[src/rtl/enc_pkt_scheduler_if.sv]
// Requester-side byte streams and encoder-side symbol stream of the packet scheduler.
// master = scheduler, slave = requesters/encoder/observer side.
interface enc_pkt_scheduler_if #(
    parameter int NUM_REQ = 4
);
    logic [NUM_REQ-1:0]               req_valid;
    logic [NUM_REQ-1:0][7:0]          req_data;
    logic [NUM_REQ-1:0]               req_last;
    logic [NUM_REQ-1:0]               req_ready;
    logic                             enc_pushin;
    logic [8:0]                       enc_datain;
    logic                             enc_startin;
    logic [$clog2(NUM_REQ)-1:0]       grant_id;
    logic                             busy;
    logic                             trunc_err;

    modport master (
        input  req_valid, req_data, req_last,
        output req_ready, enc_pushin, enc_datain, enc_startin, grant_id, busy, trunc_err
    );
    modport slave (
        output req_valid, req_data, req_last,
        input  req_ready, enc_pushin, enc_datain, enc_startin, grant_id, busy, trunc_err
    );
endinterface

[src/rtl/enc_pkt_scheduler.sv]
// Round-robin packet scheduler feeding the 8b/10b encoder: K28.1 x4 preamble,
// payload (truncated at MAX_LEN), K28.5, then an idle gap for the encoder trailer.
module enc_pkt_scheduler #(
    parameter int NUM_REQ = 4,
    parameter int MAX_LEN = 64,
    parameter int IPG     = 6
) (
    input  logic clk,
    input  logic reset_n,
    enc_pkt_scheduler_if.master bus
);
    localparam int          GW     = $clog2(NUM_REQ);
    localparam logic [8:0]  K281   = 9'h13C;
    localparam logic [8:0]  K285   = 9'h1BC;
    localparam logic [15:0] LAST_B = 16'(MAX_LEN - 1);
    localparam logic [15:0] LAST_G = 16'(IPG - 1);

    typedef enum logic [2:0] {IDLE, PRE, DATA, EOP, DROP, GAP} state_t;

    state_t        state;
    logic [GW-1:0] rr;
    logic [15:0]   cnt;
    logic          trunc;
    logic [GW-1:0] grant;

    // first valid requester at or above the rr pointer, wrapping
    function automatic logic [GW-1:0] rr_pick(input logic [NUM_REQ-1:0] v, input logic [GW-1:0] p);
        int idx;
        rr_pick = p;
        for (int i = NUM_REQ - 1; i >= 0; i--) begin
            idx = (int'(p) + i) % NUM_REQ;
            if (v[idx]) rr_pick = GW'(idx);
        end
    endfunction

    logic [GW-1:0] pick, pick_nxt;
    logic          serve, acc, acc_last;
    logic [7:0]    acc_byte;

    assign pick     = rr_pick(bus.req_valid, rr);
    assign pick_nxt = GW'((int'(pick) + 1) % NUM_REQ);
    assign serve    = (state == DATA) || (state == DROP);
    assign acc      = serve && bus.req_valid[grant];
    assign acc_last = bus.req_last[grant];
    assign acc_byte = bus.req_data[grant];

    assign bus.req_ready = serve ? (NUM_REQ'(1) << grant) : '0;
    assign bus.busy      = (state != IDLE);
    assign bus.grant_id  = grant;

    // enc_* are registered one cycle ahead of the state they belong to;
    // enc_datain is left untouched on non-push cycles so it holds.
    always_ff @(posedge clk or negedge reset_n) begin
        if (!reset_n) begin
            state           <= IDLE;
            rr              <= '0;
            cnt             <= '0;
            trunc           <= 1'b0;
            grant           <= '0;
            bus.enc_pushin  <= 1'b0;
            bus.enc_datain  <= '0;
            bus.enc_startin <= 1'b0;
            bus.trunc_err   <= 1'b0;
        end else begin
            bus.enc_pushin  <= 1'b0;
            bus.enc_startin <= 1'b0;
            bus.trunc_err   <= 1'b0;
            case (state)
                IDLE: begin
                    if (|bus.req_valid) begin
                        grant           <= pick;
                        rr              <= pick_nxt;
                        cnt             <= '0;
                        trunc           <= 1'b0;
                        state           <= PRE;
                        bus.enc_pushin  <= 1'b1;
                        bus.enc_startin <= 1'b1;
                        bus.enc_datain  <= K281;
                    end
                end
                PRE: begin
                    if (cnt == 16'd3) begin
                        cnt   <= '0;
                        state <= DATA;
                    end else begin
                        cnt            <= cnt + 16'd1;
                        bus.enc_pushin <= 1'b1;
                        bus.enc_datain <= K281;
                    end
                end
                DATA: begin
                    if (acc) begin
                        bus.enc_pushin <= 1'b1;
                        bus.enc_datain <= {1'b0, acc_byte};
                        cnt            <= cnt + 16'd1;
                        if (acc_last) begin
                            state <= EOP;
                        end else if (cnt == LAST_B) begin
                            bus.trunc_err <= 1'b1;
                            trunc         <= 1'b1;
                            state         <= EOP;
                        end
                    end
                end
                EOP: begin
                    bus.enc_pushin <= 1'b1;
                    bus.enc_datain <= K285;
                    cnt            <= '0;
                    state          <= trunc ? DROP : GAP;
                end
                DROP: begin
                    if (acc && acc_last) begin
                        cnt   <= '0;
                        state <= GAP;
                    end
                end
                GAP: begin
                    if (cnt == LAST_G) state <= IDLE;
                    else               cnt   <= cnt + 16'd1;
                end
                default: state <= IDLE;
            endcase
        end
    end
endmodule

[src/flat_wrapper.sv]
// flat-port wrapper written by rule: the top's interface ports become plain ports
module enc_pkt_scheduler_flat 
#(
    parameter int NUM_REQ = 4,
    parameter int MAX_LEN = 64,
    parameter int IPG     = 6
)
  (clk, reset_n, bus_req_valid, bus_req_data, bus_req_last, bus_req_ready, bus_enc_pushin, bus_enc_datain, bus_enc_startin, bus_grant_id, bus_busy, bus_trunc_err);
  enc_pkt_scheduler_if #(.NUM_REQ(NUM_REQ)) bus_i ();
  input  logic clk;
  input  logic reset_n;
  input wire logic [$bits(bus_i.req_valid)-1:0] bus_req_valid;
  input wire logic [$bits(bus_i.req_data)-1:0] bus_req_data;
  input wire logic [$bits(bus_i.req_last)-1:0] bus_req_last;
  output wire logic [$bits(bus_i.req_ready)-1:0] bus_req_ready;
  output wire logic [$bits(bus_i.enc_pushin)-1:0] bus_enc_pushin;
  output wire logic [$bits(bus_i.enc_datain)-1:0] bus_enc_datain;
  output wire logic [$bits(bus_i.enc_startin)-1:0] bus_enc_startin;
  output wire logic [$bits(bus_i.grant_id)-1:0] bus_grant_id;
  output wire logic [$bits(bus_i.busy)-1:0] bus_busy;
  output wire logic [$bits(bus_i.trunc_err)-1:0] bus_trunc_err;
  assign bus_i.req_valid = bus_req_valid;
  assign bus_i.req_data = bus_req_data;
  assign bus_i.req_last = bus_req_last;
  assign bus_req_ready = bus_i.req_ready;
  assign bus_enc_pushin = bus_i.enc_pushin;
  assign bus_enc_datain = bus_i.enc_datain;
  assign bus_enc_startin = bus_i.enc_startin;
  assign bus_grant_id = bus_i.grant_id;
  assign bus_busy = bus_i.busy;
  assign bus_trunc_err = bus_i.trunc_err;
  enc_pkt_scheduler #(.NUM_REQ(NUM_REQ), .MAX_LEN(MAX_LEN), .IPG(IPG)) u_core (.clk(clk), .reset_n(reset_n), .bus(bus_i));
endmodule
[config.mk]
export PLATFORM = ihp-sg13g2
export DESIGN_NAME = enc_pkt_scheduler_flat
export DESIGN_NICKNAME = d
export VERILOG_FILES = /design/src/rtl/enc_pkt_scheduler_if.sv /design/src/rtl/enc_pkt_scheduler.sv /design/src/flat_wrapper.sv
export SDC_FILE = /design/constraint.sdc
export NUM_CORES = 1
export LEC_CHECK = 0
export ABC_CLOCK_PERIOD_IN_PS = 1800
export BUFFER_PORTS_ARGS = -buffer_cell sg13g2_buf_2
export CAP_MARGIN = 30
export CORE_AREA = 24 24 117 120
export CTS_CLUSTER_DIAMETER = 60
export CTS_CLUSTER_SIZE = 6
export DETAILED_ROUTE_END_ITERATION = 7
export DIE_AREA = 0 0 141 144
export GPL_TIMING_DRIVEN = 0
export MAX_ROUTING_LAYER = Metal4
export PLACE_DENSITY = 0.8
export SLEW_MARGIN = 20
export SYNTH_ARGS = -nofsm -noshare
export SYNTH_HDL_FRONTEND = slang
export SYNTH_SLANG_ARGS = --single-unit
[constraint.sdc]
create_clock -name clk -period 1.8 [get_ports clk]
set_clock_uncertainty 0.2 [all_clocks]
set_input_delay 0.27 -clock clk [delete_from_list [all_inputs] [get_ports clk]]
set_output_delay 0.27 -clock clk [all_outputs]
set_load 0.005 [all_outputs]
After elaboration in Yosys (flattened, before gate mapping)
Cells that the tools add are included.
{"block": "totals", "ff_bits": 36, "in_bits": 42, "output_inout_bits": 19, "word_cells": 113}
{"block": "classes", "muxes": 55, "order_cmp": 5, "n_reduce_logical": 17, "bitwise": 3, "n_eq_ne": 18, "n_addsub": 5, "shift": 1}
{"cell": "$pmux W16 S6", "n": 1}
{"cell": "$mux W16", "n": 5}
{"cell": "$pmux W9 S4", "n": 1}
{"cell": "$mux W9", "n": 3}
{"cell": "$mux W1", "n": 22}
{"cell": "$mux W3", "n": 7}
{"cell": "$pmux W3 S6", "n": 1}
{"cell": "$add A16 B1 Y16 const B", "n": 1}
{"cell": "$bmux W8 S2", "n": 1}
{"cell": "$eq A16 B2 Y1 const B", "n": 1}
{"cell": "$eq A16 B3 Y1 const B", "n": 1}
{"cell": "$eq A16 B6 Y1 const B", "n": 1}
{"cell": "$bmux W1 S2", "n": 6}
{"cell": "$lt A3 B4 Y1 const B", "n": 3}
{"cell": "$ne A2 B2 Y1 const B", "n": 5}
{"cell": "$reduce_and A5 Y1", "n": 2}
{"cell": "$mux W2", "n": 4}
{"cell": "$mux W8", "n": 1}
{"cell": "$ne A2 B1 Y1 const B", "n": 4}
{"cell": "$eq A3 B2 Y1 const B", "n": 2}
{"cell": "$eq A3 B3 Y1 const B", "n": 2}
{"cell": "$lt A2 B3 Y1 const B", "n": 2}
{"cell": "$reduce_and A6 Y1", "n": 1}
{"cell": "$reduce_bool A6 Y1", "n": 1}
{"cell": "other kinds (19)", "n": 26}

Longest topological paths before layout
Gate-level depths: netlist of the first run.
{"block": "logic_depth", "depth_word": 11, "ltp_mapped": 8, "ltp_nobuf": 6}

Least setup slack after synthesis of the first run
Ideal clock, no wire load.
{"block": "synth_path", "kind": "reg2reg", "start": "register u_core.grant[0] (netlist: u_core.bus.grant_id[0])", "end": "register u_core.cnt[10]", "required_time_ns": 1.483, "period_less_slack_ns": 1.589, "n_path_buf": 2, "setup_slack_ns": 0.211, "setup_time_ns": 0.117, "path_stages_with_launch": 9, "arrival_time_ns": 1.272, "cell_sequence": "dfrbpq_1 -> buf_8 -> mux4_1 -> mux2_1 -> a221oi_1 -> a21o_1 -> buf_8 -> a21o_1 -> a21o_1"}
{"block": "synth_via", "elab_chain_len": 6, "word_cells_on_any_way": 9, "classes_between": "2 x eq/ne; 4 x mux; 3 x reduce/logical"}
{"element": "start: declaration", "line": "enc_pkt_scheduler.sv:24", "source": "logic [GW-1:0] grant;"}
{"element": "start signal: assignment", "line": "enc_pkt_scheduler.sv:71", "source": "grant <= pick;"}
{"element": "$bmux W1 S2", "line": "enc_pkt_scheduler.sv:43", "source": "assign acc = serve && bus.req_valid[grant];"}
{"element": "$mux W1 (implied by the code)", "line": "enc_pkt_scheduler.sv:43"}
{"element": "$logic_and A1 B1 Y1", "line": "enc_pkt_scheduler.sv:43"}
{"element": "$logic_and A1 B1 Y1", "line": "enc_pkt_scheduler.sv:112", "source": "if (acc && acc_last) begin"}
{"element": "$ne A2 B2 Y1 (no line)"}
{"element": "$reduce_and A5 Y1 (no line) (*)"}
{"element": "end signal: assignment", "line": "enc_pkt_scheduler.sv:86", "source": "cnt <= cnt + 16'd1;"}
{"element": "end signal: assignment", "line": "enc_pkt_scheduler.sv:95", "source": "cnt <= cnt + 16'd1;"}
{"element": "end signal: assignment", "line": "enc_pkt_scheduler.sv:119", "source": "else cnt <= cnt + 16'd1;"}
{"element": "end: declaration", "line": "enc_pkt_scheduler.sv:22", "source": "logic [15:0] cnt;"}
Every way passes the cells marked *; elsewhere a longest branch is shown, timed or not. The select of a mux whose other input is x is not followed.
A chain may end at the register's enable or synchronous reset.

Final worst setup path of the first run
{"block": "layout_path", "start": "register u_core.cnt[12]", "end": "register u_core.cnt[14]"}
{"block": "layout_via", "elab_chain_len": 3, "word_cells_on_any_way": 9, "classes_between": "1 x add/sub; 3 x eq/ne; 4 x mux; 1 x reduce/logical"}
{"element": "$add A16 B1 Y16 (tied with other cells)", "line": "enc_pkt_scheduler.sv:86, enc_pkt_scheduler.sv:95, enc_pkt_scheduler.sv:119"}
{"element": "$mux W16 (tied with other cells)", "line": "enc_pkt_scheduler.sv:118", "source": "if (cnt == LAST_G) state <= IDLE;"}
{"element": "$pmux W16 S6 or $reduce_and A5 Y1 (tied branches)"}
Several ways; a longest one is shown, not always the timed one. The select of a mux whose other input is x is not followed.

==> run metrics, run 1 <==
ant diodes 0; critical path buffer and inverter count 3; Sw Pwr ~0.26 mW; sw frac 16.4%; Hold Vio Cnt, Final 0; Critical Path AT between 1500 and 2000 ps; hold_ws between 80 and 90 ps; DRC 0; mapped cell area 0.00422 mm²; chip height 144 µm; slack of the critical path 90.3 ps; Post-Syn Area per Cell 16.1 µm²; Unique masters post-synth 31; internal power 1.32 mW; Critical Path Start u_core.cnt[12]$_DFFE_PN0P_; CP dominant cell by count buf_1; die span in x 141 µm; flops & latches, synth 36; clock power share 24.3%; final wirelength a little under 10000 µm; Clock Pin Slew Worst Setup and Hold Paths 40 ps; FF-to-FF End u_core.cnt[14]$_DFFE_PN0P_; Port Buffers 60; largest cells by area after synthesis dfrbpq_1 (42%), mux4_1 (9.0%), a21o_1 (6.9%), o21ai_1 (6.0%), nor2_1 (4.6%); nets@finish 395; crit share post-route between 90% and 100%; hold_buf cts 0; IO Count 61; Core ar. 0.00840 mm²; final setup TNS 0 ps; antenna-violating nets left 0; worst-path fanout max 8; crit-path max cell delay 230 ps; Row Count 24; DR vias 2254; fin. max-slew vios 0; Starting Density 50.2%; CP startpoint kind register; Detail Placement HPWL 7610 µm; gr usage total a little under a tenth; register share of total power 66.8%; final worst path period need 1710 ps; first-pass GRT wire length 15300 µm; outcome finished clean; R2R setup slack 90 ps; vias in the first global route 2340; dpl ws -53.3 ps; sequential element share of the synthesized area 41.8%; Max stage delay cell, worst path dfrbpq_1; tap cells 0; WP depth 9; CP required 1710 ps; clock latency on the worst-skew pair 230 ps; Register Area roughly 0.0018 mm²; top cell type's share of synthesized area between 40% and 50%; synthesized instance count 262; WL/cell 27.2 µm; Syn Nets a little over 300; Synth area leader dfrbpq_1; Synth Warn # 1; Via density 6.35; CP endpoint u_core.cnt[14]$_DFFE_PN0P_; fillers ~430; type of the most critical hold path register to register; slew margin rel. 74.2%; post-route design area 0.00514 mm²; grt ovf 0; CP Cell Sequence nor4_2 -> and4_1 -> buf_1 -> nand2_1 -> a22oi_1 -> buf_1 -> buf_4 -> nor4_1 -> a21o_1; timing-limited maximum frequency 585 MHz; # H-tree levels 3; initial antenna violation count 0; RSZ-0062 raised after global routing no; final total power 1.57 mW; placed cell area 0.00487 mm²; worst slew pin tran around 650 ps; largest net degree at the start of global routing 9; maximum vdd drop just under 0.004 V; Root Buffer buf_4; max-cap violations 0; Logic pwr share 8.9%; share of cells above drive strength 1 25.9%; GPL Wtd Cong 0.745; CTS tree done; pwr/cell area slightly above 300 mW/mm²; initial DRC count 153; Layout area overhead 21.7%; R2R depth 9; multi-input logic area 0.00231 mm²; Top delay family on crit path simple AND/OR/NAND/NOR gates; Setup Viol. Count Final 0; pins over their fanout limit 0; die area 0.0203 mm²; CTS Buf Count 9; Lkg Pwr 237 nW; DR pass1 iterations 4; Clock Sinks 36; clk buf depth 2; RR Startpoint u_core.cnt[12]$_DFFE_PN0P_; Crit Path Class register to register; crit end category register
[state kept, by name, summed over array words and instances (netlist names)]
signal,count
u_core.bus.enc_pushin,1
u_core.bus.enc_datain,9
u_core.cnt,16
u_core.trunc,1
u_core.state,3
u_core.bus.grant_id,2
u_core.bus.trunc_err,1
u_core.rr,2
u_core.bus.enc_startin,1
[per-stage QoR]
| step | util (%) | cells |
|---|---|---|
| final | 61.1 | 355 |
| after global routing | 61.1 | 355 |
| after CTS | 60.1 | 351 |
| after detailed placement | 57.9 | 336 |
| after global placement | 56.7 | 322 |
| after floorplan | - | 262 |
[repair_timing]
action,4_1_cts,5_1_grt
setup buffers,2,4
pin swaps,0,3
setup endpoints to repair,8,24
resized for setup,3,13
[per-layer routing]
layer / global-route usage (%) / vias up / routed length [µm]
Metal1: - / 1165 / -
Metal2: 15.6 / 1009 / 4560
Metal3: 11.5 / 80 / 4710
Metal4: 0 / 0 / 400
Metal5: - / - / 0
[logic make-up after synthesis]
| family | synth area share [%] |
|---|---|
| flops | 41.8 |
| buf+inv | 4.86 |
| simple gates | 23.0 |
| xor+xnor | 0.344 |
| mux | 11.6 |
| compound gates | 18.4 |
[cell usage in the layout, fill, tap and decap left out, types with 14 or more instances in the layout]
| cell | Yosys | final |
|---|---|---|
| buf_2 | 1 | 67 |
| dfrbpq_1 | 36 | 36 |
| o21ai_1 | 28 | 28 |
| nor2_1 | 27 | 26 |
| a21o_1 | 23 | 23 |
| inv_1 | 18 | 22 |
| buf_1 | 7 | 20 |
| nand2_1 | 16 | 15 |
| a21oi_1 | 16 | 15 |
| nor3_1 | 15 | 14 |
[cell usage after synthesis]
cell type  instances
dfrbpq_1          36
o21ai_1           28
nor2_1            27
a21o_1            23
inv_1             18
a21oi_1           16
nand2_1           16
nor3_1            15
mux4_1            10
and2_1             9
nor4_1             8
buf_1              7
nand2b_1           7
mux2_1             6
nor2b_1            6
nand3_1            5
a22oi_1            4
and3_1             4
a221oi_1           2
buf_8              2
nand3b_1           2
or3_1              2
a21oi_2            1
and4_1             1
buf_2              1
nand4_1            1
nor2_2             1
nor3_2             1
nor4_2             1
or4_1              1
xnor2_1            1
[tightest hold or removal path, cell delays in order, from the launching register on]
cell and delay (ps):
dfrbpq_1 180, inv_1 30, a21oi_1 50
[cell type report]
class                      instances  share of cell area (%)
buffer                            10                    2.08
clock inverter                     4                   0.424
timing repair buffer              80                    13.8
clock buffer                       9                    2.54
multi-input combinational        198                    45.0
inverter                          18                    1.91
sequential                        36                    34.3
[worst min path at each step]
stage / slack [ps] / depth (start not counted) / startpoint / to
global placement: 80 / 2 / u_core.bus.enc_datain[2]$_DFFE_PN0P_ / u_core.bus.enc_datain[2]$_DFFE_PN0P_
detailed placement: 80 / 2 / u_core.bus.enc_datain[2]$_DFFE_PN0P_ / u_core.bus.enc_datain[2]$_DFFE_PN0P_
floorplan: 70 / 2 / u_core.bus.enc_datain[2]$_DFFE_PN0P_ / u_core.bus.enc_datain[2]$_DFFE_PN0P_
CTS: 90 / 2 / u_core.bus.enc_datain[5]$_DFFE_PN0P_ / u_core.bus.enc_datain[5]$_DFFE_PN0P_
global route: 110 / 2 / u_core.bus.enc_datain[3]$_DFFE_PN0P_ / u_core.bus.enc_datain[3]$_DFFE_PN0P_
finish: 90 / 2 / u_core.bus.enc_datain[2]$_DFFE_PN0P_ / u_core.bus.enc_datain[2]$_DFFE_PN0P_
[power groups by stage]
stage,clock [mW],sequential (mW),combinational (mW)
after floorplan,0,1.06,0.0772
final,0.383,1.05,0.140
after detailed placement,0,1.06,0.136
after global routing,0.429,1.05,0.151
after global placement,0,1.06,0.130
after CTS,0.391,1.05,0.139
(Power assumes the default switching activity.)
==> inputs of run 2 (changes only) <==
--- a/config.mk
+++ b/config.mk
@@ -5,14 +5,15 @@
 export SDC_FILE = /design/constraint.sdc
 export NUM_CORES = 1
 export LEC_CHECK = 0
+export ABC_AREA = 1
 export ABC_CLOCK_PERIOD_IN_PS = 1800
 export BUFFER_PORTS_ARGS = -buffer_cell sg13g2_buf_2
 export CAP_MARGIN = 30
-export CORE_AREA = 24 24 117 120
+export CORE_AREA = 24 24 116 119
 export CTS_CLUSTER_DIAMETER = 60
 export CTS_CLUSTER_SIZE = 6
 export DETAILED_ROUTE_END_ITERATION = 7
-export DIE_AREA = 0 0 141 144
+export DIE_AREA = 0 0 140 143
 export GPL_TIMING_DRIVEN = 0
 export MAX_ROUTING_LAYER = Metal4
 export PLACE_DENSITY = 0.8
==> run metrics, run 2 <==
outcome finished clean (unchanged); most common library cells after synthesis nand2_1 (53), inv_1 (42), nor2_1 (38), dfrbpq_1 (36), o21ai_1 (23) (was dfrbpq_1 (36), o21ai_1 (28), nor2_1 (27), a21o_1 (23), inv_1 (18)); R2R setup slack 130 ps (was 90 ps); Setup Viol. Count Final 0 (unchanged); nets@finish 443 (was 395); critical path buffer and inverter count 5 (was 3); largest net degree at the start of global routing 9 (unchanged); Detail Placement HPWL 7140 µm (was 7610 µm); Layout area overhead 22.0% (was 21.7%); Clock Sinks 36 (unchanged); Starting Density 48.8% (was 50.2%); pwr/cell area 315 mW/mm² (was 306 mW/mm²); CP Cell Sequence inv_2 -> nor2_1 -> buf_2 -> buf_4 -> a21oi_1 -> nand2_1 -> nand2_1 -> nand2_1 -> nand2_2 -> nor2_2 -> buf_2 -> buf_4 -> nand2_1 -> nand2_1 -> nor2b_2 (was nor4_2 -> and4_1 -> buf_1 -> nand2_1 -> a22oi_1 -> buf_1 -> buf_4 -> nor4_1 -> a21o_1); crit-path max cell delay 220 ps (was 230 ps); grt ovf 0 (unchanged); first-pass GRT wire length 13900 µm (was 15300 µm); GPL Wtd Cong 0.681 (was 0.745); Port Buffers 60 (unchanged); largest cells by area after synthesis dfrbpq_1 (43%), nand2_1 (9.5%), nor2_1 (6.8%), inv_1 (5.6%), o21ai_1 (5.1%) (was dfrbpq_1 (42%), mux4_1 (9.0%), a21o_1 (6.9%), o21ai_1 (6.0%), nor2_1 (4.6%)); Clock Pin Slew Worst Setup and Hold Paths 40 ps (about the same); die span in x 140 µm (was 141 µm); slew margin rel. 85.0% (was 74.2%); mapped cell area 0.00406 mm² (was 0.00422 mm²); die area 0.0200 mm² (was 0.0203 mm²); CP required 1720 ps (was 1710 ps); DRC 0 (unchanged); timing-limited maximum frequency 598 MHz (was 585 MHz); share of cells above drive strength 1 24.8% (was 25.9%); final worst path period need 1670 ps (was 1710 ps); sequential element share of the synthesized area 43.5% (was 41.8%); commonest non-fill, non-tap cell in the layout buf_2 (unchanged); crit end category register (unchanged); CTS tree done (unchanged); final wirelength 8750 µm (was 9670 µm); CTS Buf Count 9 (unchanged); Syn Nets 350 (was 304); Largest regs u_core.cnt: 16 flops, u_core.bus.enc_datain: 9 flops, u_core.state: 3 flops (unchanged); internal power 1.30 mW (was 1.32 mW); register share of total power 68.0% (was 66.8%); ant diodes 0 (unchanged); Top delay family on crit path simple AND/OR/NAND/NOR gates (unchanged); most frequent cell after synthesis nand2_1 (was dfrbpq_1); top_reg_cell synth dfrbpq_1 (unchanged); Synth area leader dfrbpq_1 (unchanged); placed insts 378 (was 336); CP dominant cell by count nand2_1 (was buf_1); Core ar. 0.00832 mm² (was 0.00840 mm²); Post-Syn Area per Cell 13.2 µm² (was 16.1 µm²); fillers 483 (was 425); Max stage delay cell, worst path dfrbpq_2 (was dfrbpq_1); final cell count without fillers 403 (was 355); chip height 143 µm (was 144 µm); Synth Warn # 1 (unchanged); Critical Path AT 1590 ps (was 1620 ps); hold_ws 24.9 ps (was 88.8 ps); worst-path fanout max 8 (unchanged); Crit Path Class register to register (unchanged); clk buf depth 2 (unchanged); initial antenna violation count 0 (unchanged); gr usage total 8.66% (was 9.22%); fin. max-slew vios 0 (unchanged); Post-Route Utilization 59.5% (was 61.1%); vias in the first global route 2320 (was 2340); Via density 5.75 (was 6.35); worst slew pin tran 375 ps (was 647 ps); Hold Vio Cnt, Final 0 (unchanged); top cell type's share of synthesized area 43.5% (was 41.8%); WL/cell 21.7 µm (was 27.2 µm); number of flip-flops in the largest register 16 (unchanged); CP startpoint kind register (unchanged); Logic pwr share 8.1% (was 8.9%); Lkg Pwr 232 nW (was 237 nW); sw frac 16.5% (was 16.4%); pins over their fanout limit 0 (unchanged); maximum vdd drop 0.00208 V (was 0.00385 V); clock latency on the worst-skew pair 230 ps (about the same); Root Buffer buf_4 (unchanged); most frequent cells in the layout buf_2 (65), nand2_1 (51), inv_1 (46) (was buf_2 (67), dfrbpq_1 (36), o21ai_1 (28)); # H-tree levels 3 (unchanged); antenna-violating nets left 0 (unchanged); crit share post-route 92.8% (was 95.0%); DR pass1 iterations 4 (unchanged); max-cap violations 0 (unchanged); Unique masters post-synth 26 (was 31); DR vias 2318 (was 2254); Row Count 24 (unchanged); IO Count 61 (unchanged); clock power share 23.9% (was 24.3%); tap cells 0 (unchanged); flops & latches, synth 36 (unchanged); Most flops, register u_core.cnt (unchanged); Sw Pwr 0.258 mW (about the same); synthesized instance count 308 (was 262); initial DRC count 104 (was 153); type of the most critical hold path input port to async pin (was register to register)
run 2: cell count changes in the layout (fill, tap and decap cells not counted), sizes merged, moves of 8 or more:
cell | before | now
mux4 | 10 | 0
nand2 | 16 | 58
a22oi | 4 | 16
nor3 | 16 | 6
a21o | 23 | 6
inv | 22 | 53
nor2 | 28 | 40
nor4 | 9 | 1
nand3 | 5 | 18
run 2: power by group through the flow:
stage               combinational, mW  clock [mW]  sequential (mW)
finish                          0.127       0.373             1.06
global route                    0.143       0.418             1.06
CTS                             0.124       0.382             1.06
detailed placement              0.123           0             1.07
global placement                0.114           0             1.07
floorplan                      0.0641           0             1.07
run 2: worst reg2reg max path: stages (launching register included):
cell and delay, ps:
dfrbpq_2 220, inv_2 50, nor2_1 80, buf_2 100, buf_4 110, a21oi_1 70
nand2_1 60, nand2_1 60, nand2_1 50, nand2_2 70, nor2_2 110, buf_2 110
buf_4 110, nand2_1 70, nand2_1 60, nor2b_2 30
run 2: layout make-up:
type | count | area (µm²) | share of cell area, %
Clock buffer | 9 | 131 | 2.64
Timing Repair Buffer | 82 | 729 | 14.7
Multi-Input combinational cell | 219 | 1990 | 40.1
Inverter | 49 | 279 | 5.65
Clock inverter | 4 | 21.8 | 0.440
Sequential cell | 36 | 1770 | 35.7
Buffer | 4 | 34.5 | 0.696
run 2: kinds of logic after synthesis:
family                 synth area share, %
AO/OA/AOI/OAI                         16.4
AND/OR/NAND/NOR                       31.0
buffers and inverters                 7.74
flip-flops                            43.5
XOR/XNOR                              1.43
run 2: routing by layer:
layer | wire length, µm | global-route usage [%] | vias to the layer above
Metal4 | 253 | 0 | 0
Metal2 | 5070 | 17.7 | 1042
Metal3 | 3420 | 8.39 | 47
Metal1 | - | - | 1229
Metal5 | 0 | - | -
run 2: stage by stage:
step / setup slack (ps) / TNS (ps) / cell area [µm²] / total power [mW]
floorplan: 333 / 0 / 4060 / 1.13
global placement: 70.1 / 0 / 4600 / 1.19
detailed placement: -182 / -1090 / 4670 / 1.19
CTS: -9.05 / -9.05 / 4850 / 1.57
global route: -22.1 / -57.5 / 4950 / 1.62
finish: 129 / 0 / 4950 / 1.56
run 2: what timing repair did:
action	4_1_cts	5_1_grt
endpoints found under the setup margin	14	25
hold buffers	0	0
setup buffers	2	10
pin swaps	1	5
gates resized for setup	5	6
run 2: worst paths after layout:
kind	startpoint	to	cells after the start
worst max-delay path	u_core.bus.grant_id[0]$_DFFE_PN0P_	u_core.cnt[15]$_DFFE_PN0P_	15
worst min-delay path	reset_n	u_core.state[0]$_DFFE_PN0P_	1
worst max register to register	u_core.bus.grant_id[0]$_DFFE_PN0P_	u_core.cnt[15]$_DFFE_PN0P_	15
worst min register to register	u_core.bus.enc_datain[8]$_DFFE_PN0P_	u_core.bus.enc_datain[8]$_DFFE_PN0P_	2
max in group asynchronous	reset_n	u_core.bus.enc_datain[1]$_DFFE_PN0P_	3
min in group clk	bus_req_data[18]	u_core.bus.enc_datain[2]$_DFFE_PN0P_	3
==> inputs of run 3 (changes only) <==
--- a/config.mk
+++ b/config.mk
@@ -17,6 +17,7 @@
 export GPL_TIMING_DRIVEN = 0
 export MAX_ROUTING_LAYER = Metal4
 export PLACE_DENSITY = 0.8
+export REMOVE_ABC_BUFFERS = 1
 export SLEW_MARGIN = 20
 export SYNTH_ARGS = -nofsm -noshare
 export SYNTH_HDL_FRONTEND = slang
==> run metrics, run 3 (synthesized netlist as in run 2, its figures left out) <==
CTS tree done (unchanged); Top delay family on crit path simple AND/OR/NAND/NOR gates (unchanged); Hold Vio Cnt, Final 0 (unchanged); DRC 0 (unchanged); CP Cell Sequence inv_2 -> nor2_2 -> buf_8 -> nand2_1 -> nand2_1 -> nor3_1 -> nor2b_1 -> inv_1 -> nor3_2 -> inv_2 -> buf_2 -> nor2_2 -> buf_2 -> a22oi_1 (was inv_2 -> nor2_1 -> buf_2 -> buf_4 -> a21oi_1 -> nand2_1 -> nand2_1 -> nand2_1 -> nand2_2 -> nor2_2 -> buf_2 -> buf_4 -> nand2_1 -> nand2_1 -> nor2b_2); nets@finish 444 (was 443); initial antenna violation count 0 (unchanged); Root Buffer buf_4 (unchanged); DR pass1 iterations 4 (unchanged); clk buf depth 2 (unchanged); initial DRC count 140 (was 104); multi-input logic area 0.00199 mm² (about the same); hold_ws 90.4 ps (was 24.9 ps); DR vias 2342 (was 2318); critical path buffer and inverter count 6 (was 5); first-pass GRT wire length 14200 µm (was 13900 µm); Port Buffers 60 (unchanged); maximum vdd drop 0.00283 V (was 0.00208 V); Lkg Pwr 225 nW (was 232 nW); placed cell area 0.00465 mm² (was 0.00467 mm²); vias in the first global route 2267 (was 2320); CP startpoint kind register (unchanged); chip height 143 µm (unchanged); slew margin rel. 86.8% (was 85.0%); Clock Sinks 36 (unchanged); final total power 1.57 mW (was 1.56 mW); Via density 5.80 (was 5.75); Clock Pin Slew Worst Setup and Hold Paths 40 ps (about the same); final wirelength 9160 µm (was 8750 µm); grt ovf 0 (unchanged); Largest regs u_core.cnt: 16 flops, u_core.bus.enc_datain: 9 flops, u_core.state: 3 flops (unchanged); Layout area overhead 23.1% (was 22.0%); clock power share 23.9% (about the same); largest net degree at the start of global routing 9 (unchanged); die area 0.0200 mm² (unchanged); worst-path fanout max 8 (unchanged); ant diodes 0 (unchanged); post-route design area 0.00499 mm² (was 0.00495 mm²); Sw Pwr 0.260 mW (was 0.258 mW); CTS Buf Count 9 (unchanged); crit share post-route 92.9% (was 92.8%); crit-path max cell delay 220 ps (about the same); Metal4 wire length 322 µm (was 253 µm); clock latency on the worst-skew pair 220 ps (was 230 ps); max-cap violations 0 (unchanged); fillers 494 (was 483); crit end category register (unchanged); WL/cell 22.7 µm (was 21.7 µm); Row Count 24 (unchanged); R2R setup slack 130 ps (about the same); Most flops, register u_core.cnt (unchanged); Critical Path AT 1570 ps (was 1590 ps); worst slew pin tran 332 ps (was 375 ps); Max stage delay cell, worst path dfrbpq_2 (unchanged); pwr/cell area 313 mW/mm² (was 315 mW/mm²); Setup Viol. Count Final 0 (unchanged); sw frac 16.6% (was 16.5%); Metal2 WL 5390 µm (was 5070 µm); most frequent cells in the layout buf_2 (64), nand2_1 (51), inv_1 (46) (was buf_2 (65), nand2_1 (51), inv_1 (46)); CP required 1700 ps (was 1720 ps); Metal3 wire len 3450 µm (was 3420 µm); gr usage total 8.90% (was 8.66%); type of the most critical hold path register to register (was input port to async pin); commonest non-fill, non-tap cell in the layout buf_2 (unchanged); GPL Wtd Cong 0.650 (was 0.681); tap cells 0 (unchanged); share of cells above drive strength 1 25.0% (was 24.8%); internal power 1.31 mW (was 1.30 mW); Core ar. 0.00832 mm² (unchanged); # H-tree levels 3 (unchanged); die span in x 140 µm (unchanged); Detail Placement HPWL 7330 µm (was 7140 µm); IO Count 61 (unchanged); Logic pwr share 8.3% (was 8.1%); outcome finished clean (unchanged); antenna-violating nets left 0 (unchanged); number of flip-flops in the largest register 16 (unchanged); RSZ-0062 raised after global routing yes; fin. max-slew vios 0 (unchanged); Crit Path Class register to register (unchanged); Register Area 0.00177 mm² (unchanged); register share of total power 67.8% (was 68.0%); pins over their fanout limit 0 (unchanged); final worst path period need 1670 ps (about the same); timing-limited maximum frequency 598 MHz (about the same); Starting Density 48.8% (unchanged)
## run 3: timing repair
item | in CTS | in global routing
pin swaps | 3 | 7
setup buffers | 5 | 10
hold buffers | 0 | 0
setup endpoints to repair | 26 | 30
resized for setup | 10 | 9
## run 3: worst min-delay path, delay by kind of cell, from the launching register on
kind / cells / cell delay [ps]
DFF: 1 / 180
AOI/OAI and AO/OA: 1 / 50
buffers and inverters: 1 / 30
## run 3: power groups by stage
stage          combinational [mW]  clock, mW  sequential, mW
6_report                    0.130      0.374            1.06
5_1_grt                     0.146      0.425            1.06
4_1_cts                     0.126      0.385            1.06
3_5_place_dp                0.121          0            1.07
3_3_place_gp                0.113          0            1.07
2_1_floorplan              0.0621          0            1.07
## run 3: layout make-up
class	count	area share [%]
timing repair buffer	87	16.0
clock buffer	9	2.62
multi-input combinational	219	39.9
clock inverter	4	0.436
sequential	36	35.4
inverter	49	5.67
## run 3: layer usage
metal,vias to the layer above,global-route usage (%),share of wire (%)
Metal1,1227,-,-
Metal2,1070,18.5,59
Metal3,45,8.25,38
Metal4,0,0.166,3.5
Metal5,-,-,0
## run 3: path summary, 6_finish.rpt
check | startpoint | endpoint | cells after the start
max in group asynchronous | reset_n | u_core.state[1]$_DFFE_PN0P_ | 4
worst min-delay path | u_core.bus.enc_datain[8]$_DFFE_PN0P_ | u_core.bus.enc_datain[8]$_DFFE_PN0P_ | 2
worst max-delay path | u_core.bus.grant_id[0]$_DFFE_PN0P_ | u_core.bus.enc_datain[2]$_DFFE_PN0P_ | 14
worst min register to register | u_core.bus.enc_datain[8]$_DFFE_PN0P_ | u_core.bus.enc_datain[8]$_DFFE_PN0P_ | 2
worst max register to register | u_core.bus.grant_id[0]$_DFFE_PN0P_ | u_core.bus.enc_datain[2]$_DFFE_PN0P_ | 14
min in group asynchronous | reset_n | u_core.cnt[7]$_DFFE_PN0P_ | 2
## run 3: per-stage QoR
step | utilization, % | setup WS (ps) | setup TNS (ps) | std cells
6_report | 60.0 | 127 | 0 | 404
5_1_grt | 60.0 | -27.1 | -140 | 404
4_1_cts | 58.7 | 23.2 | 0 | 394
3_5_place_dp | 56.0 | -288 | -4720 | 376
3_3_place_gp | 54.9 | -365 | -5330 | 364
2_1_floorplan | - | 88.4 | 0 | 304
